`src/rtl/frame_sequencer.sv`:
```
// frame_sequencer: frame tick, UPDATE start/done handshake and raster scan feeding the VGA adapter.
// Define FRAME_SEQ_OVERRUN_CNT_EN to add o_overrun_cnt, a saturating count of dropped ticks.
module frame_sequencer #(
  parameter int FRAME_CYCLES   = 833333,
  parameter int X_MAX          = 159,
  parameter int Y_MAX          = 119,
  parameter int UPDATE_TIMEOUT = 255
) (
  input  logic       clk,
  input  logic       resetn,
  input  logic       i_enable,
  output logic       o_frame_tick,
  output logic       o_update_start,
  input  logic       i_update_done,
  output logic [7:0] o_scan_x,
  output logic [7:0] o_scan_y,
  output logic       o_scan_active,
  input  logic [2:0] i_pix_color,
  output logic [7:0] o_vga_x,
  output logic [6:0] o_vga_y,
  output logic [2:0] o_vga_color,
  output logic       o_vga_plot,
  output logic [1:0] o_phase,
  output logic       o_overrun,
  output logic       o_upd_timeout
`ifdef FRAME_SEQ_OVERRUN_CNT_EN
  ,
  output logic [7:0] o_overrun_cnt
`endif
);
  localparam int FW = $clog2(FRAME_CYCLES + 1);
  localparam int WW = $clog2(UPDATE_TIMEOUT + 1);
  typedef enum logic [1:0] {IDLE, UPDATE, SCAN, DRAIN} state_t;
  state_t          r_state;
  logic [FW-1:0]   r_fcnt;
  logic [WW-1:0]   r_wait;
  logic            w_done;
  logic            w_tmo;
  assign o_frame_tick = r_fcnt == FW'(FRAME_CYCLES - 1);
  // done is only honoured from the second UPDATE cycle, so a level held high still costs one cycle
  assign w_done       = r_wait != '0 && i_update_done;
  assign w_tmo        = r_wait == WW'(UPDATE_TIMEOUT - 1);
  assign o_vga_color  = i_pix_color;
  assign o_phase      = r_state;
  always_ff @(posedge clk) begin
    if (!resetn) begin
      r_state        <= IDLE;
      r_fcnt         <= '0;
      r_wait         <= '0;
      o_update_start <= 1'b0;
      o_scan_x       <= '0;
      o_scan_y       <= '0;
      o_scan_active  <= 1'b0;
      o_vga_x        <= '0;
      o_vga_y        <= '0;
      o_vga_plot     <= 1'b0;
      o_overrun      <= 1'b0;
      o_upd_timeout  <= 1'b0;
`ifdef FRAME_SEQ_OVERRUN_CNT_EN
      o_overrun_cnt  <= '0;
`endif
    end else begin
      r_fcnt         <= o_frame_tick ? '0 : r_fcnt + 1'b1;
      o_vga_x        <= o_scan_x;
      o_vga_y        <= o_scan_y[6:0];
      o_vga_plot     <= o_scan_active;
      o_update_start <= 1'b0;
      if (o_frame_tick && r_state != IDLE) begin
        o_overrun <= 1'b1;
`ifdef FRAME_SEQ_OVERRUN_CNT_EN
        if (o_overrun_cnt != 8'hFF) o_overrun_cnt <= o_overrun_cnt + 8'd1;
`endif
      end
      case (r_state)
        IDLE: if (o_frame_tick && i_enable) begin
          r_state        <= UPDATE;
          o_update_start <= 1'b1;
          r_wait         <= '0;
        end
        UPDATE: begin
          r_wait <= r_wait + 1'b1;
          if (w_done || w_tmo) begin
            r_state       <= SCAN;
            o_scan_active <= 1'b1;
            if (!w_done) o_upd_timeout <= 1'b1;
          end
        end
        SCAN: if (o_scan_x == 8'(X_MAX)) begin
          o_scan_x <= '0;
          if (o_scan_y == 8'(Y_MAX)) begin
            o_scan_y      <= '0;
            o_scan_active <= 1'b0;
            r_state       <= DRAIN;
          end else o_scan_y <= o_scan_y + 8'd1;
        end else o_scan_x <= o_scan_x + 8'd1;
        DRAIN: r_state <= IDLE;
      endcase
    end
  end
endmodule

```
`config.mk`:
```
export PLATFORM = ihp-sg13g2
export DESIGN_NAME = frame_sequencer
export DESIGN_NICKNAME = d
export VERILOG_FILES = /design/src/rtl/frame_sequencer.sv
export SDC_FILE = /design/constraint.sdc
export NUM_CORES = 1
export LEC_CHECK = 0
export BUFFER_PORTS_ARGS = -buffer_cell sg13g2_buf_2
export CORE_UTILIZATION = 40
export DETAILED_ROUTE_END_ITERATION = 7
export GPL_TIMING_DRIVEN = 1
export SYNTH_ARGS = -nofsm -noshare
export SYNTH_HDL_FRONTEND = slang
export SYNTH_SLANG_ARGS = --single-unit
```
`constraint.sdc`:
```
create_clock -name clk -period 1.48 [get_ports clk]
set_input_delay 0 -clock clk [delete_from_list [all_inputs] [get_ports clk]]
set_output_delay 0 -clock clk [all_outputs]
set_load 0.05 [all_outputs]
```
==> impl_metrics.env, run 1 <==
export IMPL_grt_usage=0.0574
export IMPL_synth_compound_area_frac=0.0544
export IMPL_vias_per_cell=5.29
export IMPL_swShare=0.152
export IMPL_mostFrequentLayoutCells="dfrbpq_1, tiehi, nor2_1, buf_2, inv_1"
export IMPL_setup_viol=0
export IMPL_start_util=0.408
export IMPL_cts_resized=0
export IMPL_cp_start_kind="flop"
export IMPL_total_power_w=0.00386
export IMPL_violations="max-fanout violations"
export IMPL_dieArea_mm2=0.0237
export IMPL_dp_hpwl_um=7090
export IMPL_multi_input_area_mm2=0.00224
export IMPL_hold_ws_ns=0.0000386
export IMPL_endpoint_kind="flop"
export IMPL_grt_overflow_total=0
export IMPL_stdcell_count=457
export IMPL_grt_pass1_vias=2441
export IMPL_ys_seq_elements=66
export IMPL_cp_depth=6
export IMPL_critPathMaxFanout=8
export IMPL_drc=0
export IMPL_final_seq_area_mm2=0.00323
export IMPL_synthMuxAreaShare=0.00320
export IMPL_synth_top_area_share=0.570
export IMPL_r2r_end="o_scan_y[3]"
export IMPL_firstDrtPassIters=4
export IMPL_yosysTopAreaCell="dfrbpq_1"
export IMPL_syn_area_per_cell_um2=17.9
export IMPL_num_fill_cells=801
export IMPL_ys_warnings_count=1
export IMPL_grt_antenna_before_repair=0
export IMPL_routed_wl_um=9470
export IMPL_power_switching_w=0.000586
export IMPL_fmax_mhz=768
export IMPL_critPathLaunch="o_phase[1]"
export IMPL_min_path_type="input pin to output pin"
export IMPL_synth_area_leaders="dfrbpq_1, nor2_1, xor2_1, nand4_1, and2_1"
export IMPL_rrSetupSlack_ns=0.18
export IMPL_synth_comb_area_leader="simple AND/OR/NAND/NOR gates"
export IMPL_wire_per_inst_um=20.7
export IMPL_timing_final_ws_setup_ns=0.178
export IMPL_die_height_um=154
export IMPL_dr_total_vias=2418
export IMPL_critical_path_arrival_ns=1.51
export IMPL_clock_root_buffer="buf_4"
export IMPL_syn_area_mm2=0.00567
export IMPL_cts_tree="done"
export IMPL_yosys_area_share_simple=0.259
export IMPL_postCtsSetupBuffers=0
export IMPL_synth_yosys_seq_area_share=0.570
export IMPL_timing_critical_path_to="o_scan_y[3]"
export IMPL_syn_inst=316
export IMPL_power_density_mw_per_mm2=550
export IMPL_finalClockSkew_ns=0.00642
export IMPL_drv_fanout=1
export IMPL_leakagePower_nw=459
export IMPL_ant_nets=0
export IMPL_finalSetupTns_ns=0
export IMPL_p_int_w=0.00328
export IMPL_layout_drive_gt1_share=0.144
export IMPL_status="finished with violations"
export IMPL_worst_slew_pin_slew_ns=0.259
export IMPL_post_place_ws_ns=0.179
export IMPL_diodes=0
export IMPL_grt_max_degree=17
export IMPL_combPwrFrac=0.015
export IMPL_crit_chain="nor2b_2 -> and4_1 -> buf_1 -> nand2_1 -> nand2b_1 -> a21oi_1"
export IMPL_r2r_start="o_phase[1]"
export IMPL_tritoncts_num_buffers=17
export IMPL_period_needed_ns=1.30
export IMPL_first_iter_violations=114
export IMPL_clk_latency_ns=0.33
export IMPL_clock_power_share=0.357
export IMPL_dp_cells=423
export IMPL_fp_dieW_um=154
export IMPL_rsz0062_at_grt="no"
export IMPL_area_growth_pct=23.8
export IMPL_num_tap_cells=0
export IMPL_reg2regPathDepth=6
export IMPL_rows=31
export IMPL_hold_violations=0
export IMPL_vdd_drop_max_mv=5.48
export IMPL_clock_path_buffers=2
export IMPL_cp_top_family="simple AND/OR/NAND/NOR gates"
export IMPL_relSlewSlack=0.897
export IMPL_io_buffers=42
export IMPL_ios=49
export IMPL_worstPathRequired_ns=1.69
export IMPL_core_region_area_mm2=0.0139
export IMPL_final_nets=452
export IMPL_cts_sinks=66
export IMPL_drv_slew=0
export IMPL_htree_levels=4
export IMPL_p_seq_frac=0.628
export IMPL_cp_slowest_cell="and4_1"
export IMPL_cp_slowest_stage_delay_ns=0.31
export IMPL_synth_xor_area_share=0.0794
export IMPL_fin_crit_sh=0.880
export IMPL_crit_buf_inv=1
export IMPL_grt_pass1_wl_um=15300
export IMPL_clk_pin_slew_ns=0.03
export IMPL_cap_violations=0
export IMPL_synth_cell_types=33
export IMPL_criticalPathCategory="flop to flop"
export IMPL_gp_congestion=0.452
## synth_stat cells, drive strengths merged
master	count
dfrbpq	66
nor2	46
xor2	21
nand2	20
and2	19
a21oi	17
nand3	17
nand4	16
buf	13
inv	13
xnor2	10
o21ai	9
nand2b	8
nor3	6
or2	5
a21o	4
and3	4
and4	4
nor4	4
or4	4
nor2b	3
a22oi	2
nand3b	2
mux2	1
or3	1
tiehi	1
## worst min path at each step
stage	startpoint	endpoint	slack, ns	cells past startpoint
after global placement	i_pix_color[1]	o_vga_color[1]	0.0002	0
after global routing	i_pix_color[1]	o_vga_color[1]	0.0003	0
final	i_pix_color[2]	o_vga_color[2]	0.00004	0
after detailed placement	i_pix_color[1]	o_vga_color[1]	0.0002	0
after floorplan	resetn	o_scan_x[5]	0.11	2
after CTS	i_pix_color[1]	o_vga_color[1]	0.0002	0
## area by class of cell
class	instances	share of cell area
Inverter	13	0.0101
Multi-Input combinational cell	223	0.320
Sequential cell	66	0.461
Clock buffer	17	0.0558
Clock inverter	14	0.0109
Tie cell	66	0.0682
Timing Repair Buffer	58	0.0747
## per-stage QoR
stage           util  instance area (um2)
4_1_cts        0.505                 7020
3_5_place_dp   0.468                 6500
5_1_grt        0.505                 7020
6_report       0.505                 7020
3_3_place_gp   0.468                 6500
2_1_floorplan      -                 6140
## repair_timing
item,CTS,global route
setup endpoints to repair,0,0
hold endpoints to repair,8,0
hold buffers,3,0
## registers in the layout, indices dropped and copies added (netlist names)
signal / flops
o_upd_timeout: 1
o_update_start: 1
o_vga_plot: 1
o_overrun: 1
o_scan_x: 8
o_vga_x: 8
o_vga_y: 7
o_scan_y: 8
o_scan_active: 1
r_wait: 8
o_phase: 2
r_fcnt: 20
## worst register-to-register path, stage by stage (launching register included)
cell	delay, ns
dfrbpq_1	0.24
nor2b_2	0.21
and4_1	0.31
buf_1	0.16
nand2_1	0.09
nand2b_1	0.10
a21oi_1	0.08
## per-layer routing
| layer | global-route usage | wire, um | up-vias |
|---|---|---|---|
| Metal2 | 0.149 | 5430 | 1073 |
| Metal5 | 0 | 0 | - |
| Metal1 | - | - | 1321 |
| Metal3 | 0.0881 | 3930 | 24 |
| Metal4 | 0.000193 | 107 | 0 |
## logic make-up after synthesis
logic type      Yosys count
compound gates           32
buf+inv                  26
simple gates            159
other cells               1
xor+xnor                 31
flops                    66
mux                       1
## power by group through the flow
stage               sequential, W  combinational (W)  clock [W]
floorplan                 0.00245          0.0000473          0
global placement          0.00245          0.0000519          0
detailed placement        0.00245          0.0000526          0
CTS                       0.00242          0.0000561    0.00142
global route              0.00242          0.0000672    0.00151
finish                    0.00242          0.0000578    0.00138
(Power assumes the default switching activity.)
==> inputs of run 2 (changes only) <==
--- a/config.mk
+++ b/config.mk
@@ -6,9 +6,10 @@
 export NUM_CORES = 1
 export LEC_CHECK = 0
 export BUFFER_PORTS_ARGS = -buffer_cell sg13g2_buf_2
-export CORE_UTILIZATION = 40
+export CORE_UTILIZATION = 55
 export DETAILED_ROUTE_END_ITERATION = 7
 export GPL_TIMING_DRIVEN = 1
+export PLACE_DENSITY = 0.79
 export SYNTH_ARGS = -nofsm -noshare
 export SYNTH_HDL_FRONTEND = slang
 export SYNTH_SLANG_ARGS = --single-unit
==> impl_metrics.env, run 2 (synthesis results as in run 1) <==
export IMPL_status="finished with violations"
export IMPL_violations="max-fanout violations"
export IMPL_worstPathRequired_ns=1.68
export IMPL_drc=0
export IMPL_diodes=0
export IMPL_route_metal4_wl_um=158
export IMPL_hold_violations=0
export IMPL_leakagePower_nw=214
export IMPL_wire_per_inst_um=19.2
export IMPL_final_nets=453
export IMPL_p_seq_frac=0.635
export IMPL_power_density_mw_per_mm2=544
export IMPL_swShare=0.143
export IMPL_dieArea_mm2=0.0186
export IMPL_num_tap_cells=0
export IMPL_area_growth_pct=23.8
export IMPL_period_needed_ns=1.31
export IMPL_ant_nets=0
export IMPL_top_register="r_fcnt"
export IMPL_hold_ws_ns=0.0000436
export IMPL_vias_per_cell=5.18
export IMPL_dr_total_vias=2374
export IMPL_power_switching_w=0.000546
export IMPL_routed_wl_um=8820
export IMPL_die_height_um=137
export IMPL_grt_overflow_total=0
export IMPL_htree_levels=4
export IMPL_relSlewSlack=0.902
export IMPL_critical_path_arrival_ns=1.51
export IMPL_dp_hpwl_um=6710
export IMPL_cts_sinks=66
export IMPL_drv_slew=0
export IMPL_grt_pass1_wl_um=14600
export IMPL_mostFrequentLayoutCells="dfrbpq_1, tiehi, nor2_1, buf_2, inv_1"
export IMPL_metal2_length_um=5260
export IMPL_firstDrtPassIters=4
export IMPL_combPwrFrac=0.015
export IMPL_first_iter_violations=145
export IMPL_clk_pin_slew_ns=0.03
export IMPL_clock_power_share=0.350
export IMPL_finalSetupTns_ns=0
export IMPL_grt_max_degree=17
export IMPL_start_util=0.572
export IMPL_grt_antenna_before_repair=0
export IMPL_fin_util=0.708
export IMPL_fin_crit_sh=0.885
export IMPL_tritoncts_num_buffers=17
export IMPL_cap_violations=0
export IMPL_p_int_w=0.00327
export IMPL_clock_path_buffers=2
export IMPL_clock_root_buffer="buf_4"
export IMPL_cts_tree="done"
export IMPL_min_path_type="input pin to output pin"
export IMPL_cp_start_kind="flop"
export IMPL_fp_dieW_um=137
export IMPL_clk_latency_ns=0.32
export IMPL_cp_slowest_stage_delay_ns=0.21
export IMPL_io_buffers=42
export IMPL_critPathMaxFanout=8
export IMPL_rrSetupSlack_ns=0.17
export IMPL_criticalPathCategory="flop to flop"
export IMPL_finalClockSkew_ns=0.00369
export IMPL_drv_fanout=1
export IMPL_grt_usage=0.0702
export IMPL_largest_reg_flops=20
export IMPL_endpoint_kind="flop"
export IMPL_core_region_area_mm2=0.00991
export IMPL_setup_viol=0
export IMPL_fmax_mhz=763
export IMPL_metal3_wirelength_um=3400
export IMPL_layout_drive_gt1_share=0.144
export IMPL_vdd_drop_max_mv=5.43
export IMPL_worst_slew_pin_slew_ns=0.246
export IMPL_ios=49
export IMPL_rsz0062_at_grt="no"
export IMPL_gp_congestion=0.444
export IMPL_cp_slowest_cell="dfrbpq_1"
export IMPL_grt_pass1_vias=2437
export IMPL_crit_chain="nor4_2 -> nand3_1 -> nor3_2 -> nand2b_1 -> buf_1 -> nor2_1"
export IMPL_rows=26
run 2: power groups by stage:
stage          Sequential, W  Clock [W]  Combinational (W)
2_1_floorplan        0.00245          0          0.0000473
3_3_place_gp         0.00245          0          0.0000502
3_5_place_dp         0.00245          0          0.0000514
4_1_cts              0.00242    0.00137          0.0000547
5_1_grt              0.00242    0.00145          0.0000673
6_report             0.00243    0.00134          0.0000574
run 2: per-layer routing:
layer / share of wire / GRT usage
Metal5: 0 / 0
Metal4: 0.018 / 0
Metal3: 0.39 / 0.0975
Metal2: 0.60 / 0.195
run 2: critical path, delay by kind of cell, from the launching register on:
kind                   cells  cell delay [ns]
buffers and inverters      1             0.19
and+or+nand+nor            5             0.77
DFF                        1             0.21
run 2: what timing repair did:
item / CTS / global route
setup endpoints to repair: 0 / 0
resized for setup: 0 / 0
hold buffers: 2 / 0
setup buffers: 0 / 0
endpoints found under the hold margin: 10 / 0
run 2: layout make-up:
type                       count  area, um2
fill                         465       2890
clock buffer                  17        392
sequential                    66       3230
inverter                      13       70.8
tie                           66        479
timing repair buffer          59        523
multi-input combinational    223       2240
clock inverter                14       76.2
run 2: through the flow:
step,instance area [um2],instances,total power (W),setup slack (ns)
global placement,6520,425,0.00250,0.246
detailed placement,6520,425,0.00250,0.164
floorplan,6140,381,0.00250,0.177
finish,7020,458,0.00382,0.170
global route,7020,458,0.00394,0.00765
CTS,7020,458,0.00385,0.156
run 2: worst paths after layout:
path,cells after the start,from,endpoint
worst min register to register,2,o_upd_timeout,o_upd_timeout
worst max-delay path,6,r_fcnt[6],r_fcnt[11]
worst min-delay path,0,i_pix_color[2],o_vga_color[2]
worst max register to register,6,r_fcnt[6],r_fcnt[11]
==> inputs of run 3 (changes only) <==
--- a/config.mk
+++ b/config.mk
@@ -5,11 +5,11 @@
 export SDC_FILE = /design/constraint.sdc
 export NUM_CORES = 1
 export LEC_CHECK = 0
-export BUFFER_PORTS_ARGS = -buffer_cell sg13g2_buf_2
 export CORE_UTILIZATION = 55
 export DETAILED_ROUTE_END_ITERATION = 7
+export DONT_BUFFER_PORTS = 1
 export GPL_TIMING_DRIVEN = 1
-export PLACE_DENSITY = 0.79
+export PLACE_DENSITY = 0.74
 export SYNTH_ARGS = -nofsm -noshare
 export SYNTH_HDL_FRONTEND = slang
 export SYNTH_SLANG_ARGS = --single-unit
==> impl_metrics.env, run 3 (synthesis results as in run 1) <==
export IMPL_status="finished with violations"
export IMPL_violations="max-fanout violations"
export IMPL_postCtsSetupBuffers=0
export IMPL_route_metal4_wl_um=166
export IMPL_clock_root_buffer="buf_4"
export IMPL_grt_usage=0.0681
export IMPL_vias_per_cell=5.37
export IMPL_power_density_mw_per_mm2=564
export IMPL_clk_pin_slew_ns=0.03
export IMPL_period_needed_ns=1.30
export IMPL_tritoncts_num_buffers=17
export IMPL_final_nets=426
export IMPL_cp_slowest_cell="nand4_1"
export IMPL_endpoint_kind="flop"
export IMPL_dieArea_mm2=0.0186
export IMPL_fmax_mhz=767
export IMPL_layout_drive_gt1_share=0.0580
export IMPL_metal3_wirelength_um=3620
export IMPL_relSlewSlack=0.860
export IMPL_drc=0
export IMPL_rsz0062_at_grt="no"
export IMPL_grt_antenna_before_repair=0
export IMPL_reg2regPathDepth=5
export IMPL_cp_slowest_stage_delay_ns=0.25
export IMPL_mostFrequentLayoutCells="dfrbpq_1, tiehi, nor2_1, buf_1, inv_1"
export IMPL_rows=26
export IMPL_cts_sinks=66
export IMPL_cp_depth=5
export IMPL_dr_total_vias=2315
export IMPL_finalSetupTns_ns=0
export IMPL_crit_chain="or2_1 -> nor4_1 -> nand4_1 -> a21o_1 -> mux2_1"
export IMPL_io_buffers=0
export IMPL_gp_congestion=0.446
export IMPL_clock_path_buffers=2
export IMPL_drv_fanout=1
export IMPL_largest_reg_flops=20
export IMPL_htree_levels=4
export IMPL_cp_start_kind="flop"
export IMPL_ant_nets=0
export IMPL_start_util=0.572
export IMPL_setup_viol=0
export IMPL_routed_wl_um=8760
export IMPL_vdd_drop_max_mv=5.07
export IMPL_area_growth_pct=19.2
export IMPL_min_path_type="input pin to output pin"
export IMPL_cts_tree="done"
export IMPL_drv_slew=0
export IMPL_cp_top_family="simple AND/OR/NAND/NOR gates"
export IMPL_top_register="r_fcnt"
export IMPL_multi_input_area_mm2=0.00224
export IMPL_grt_max_degree=24
export IMPL_worstPathRequired_ns=1.69
export IMPL_firstDrtPassIters=4
export IMPL_num_fill_cells=465
export IMPL_finalClockSkew_ns=0.00272
export IMPL_cap_violations=0
export IMPL_diodes=0
export IMPL_leakagePower_nw=229
export IMPL_final_seq_area_mm2=0.00323
export IMPL_core_region_area_mm2=0.00991
export IMPL_hold_ws_ns=0.0000436
export IMPL_critical_path_arrival_ns=1.52
export IMPL_fin_crit_sh=0.881
export IMPL_hold_violations=0
export IMPL_first_iter_violations=122
export IMPL_dp_hpwl_um=6580
export IMPL_worst_slew_pin_slew_ns=0.350
export IMPL_ios=49
export IMPL_crit_buf_inv=0
export IMPL_die_height_um=137
export IMPL_grt_pass1_vias=2342
export IMPL_num_tap_cells=0
export IMPL_criticalPathCategory="flop to flop"
export IMPL_metal2_length_um=4980
export IMPL_fp_dieW_um=137
export IMPL_grt_pass1_wl_um=13900
export IMPL_grt_overflow_total=0
export IMPL_wire_per_inst_um=20.3
export IMPL_whs_path_depth=0
export IMPL_clk_latency_ns=0.33
export IMPL_critPathMaxFanout=6
## run 3: per-layer routing
| metal | up-vias | GRT usage |
|---|---|---|
| Metal2 | 1008 | 0.176 |
| Metal1 | 1266 | - |
| Metal5 | - | 0 |
| Metal4 | 2 | 0.00127 |
| Metal3 | 39 | 0.104 |
## run 3: path summary, 6_finish.rpt
kind | slack, ns | start | end
worst max-delay path | 0.18 | r_fcnt[11] | r_wait[6]
worst min-delay path | 0.00004 | i_pix_color[1] | o_vga_color[1]
worst max register to register | 0.18 | r_fcnt[11] | r_wait[6]
worst min register to register | 0.33 | r_fcnt[19] | r_fcnt[19]
## run 3: power breakdown
part	internal, W	switching [W]
logic	0.0000140	0.0000430
clock network	0.000841	0.000490
registers	0.00242	0.00000549
## run 3: area by class of cell
cell class / count / share of cell area
clock buffer: 17 / 0.0580
clock inverter: 14 / 0.0113
inverter: 13 / 0.0105
multi-input combinational: 223 / 0.332
sequential: 66 / 0.479
tie: 66 / 0.0709
timing repair buffer: 32 / 0.0387
## run 3: worst register-to-register path: stages, from the launching register on
cell	delay (ns)
dfrbpq_1	0.22
or2_1	0.14
nor4_1	0.23
nand4_1	0.25
a21o_1	0.20
mux2_1	0.15
## run 3: repair_timing
item | 4_1_cts | 5_1_grt
resized for setup | 0 | 0
endpoints found under the hold margin | 38 | 0
setup endpoints to repair | 0 | 0
hold buffers | 3 | 0
## run 3: per-stage QoR
stage          setup WS (ns)  instance area [um2]   util  total power (W)  instances
4_1_cts                0.173                 6740  0.680          0.00384        428
3_3_place_gp           0.222                 6220  0.628          0.00249        394
3_5_place_dp           0.209                 6220  0.628          0.00249        394
2_1_floorplan          0.177                 6140      -          0.00250        381
5_1_grt               0.0733                 6760  0.682          0.00393        431
6_report               0.176                 6760  0.682          0.00381        431
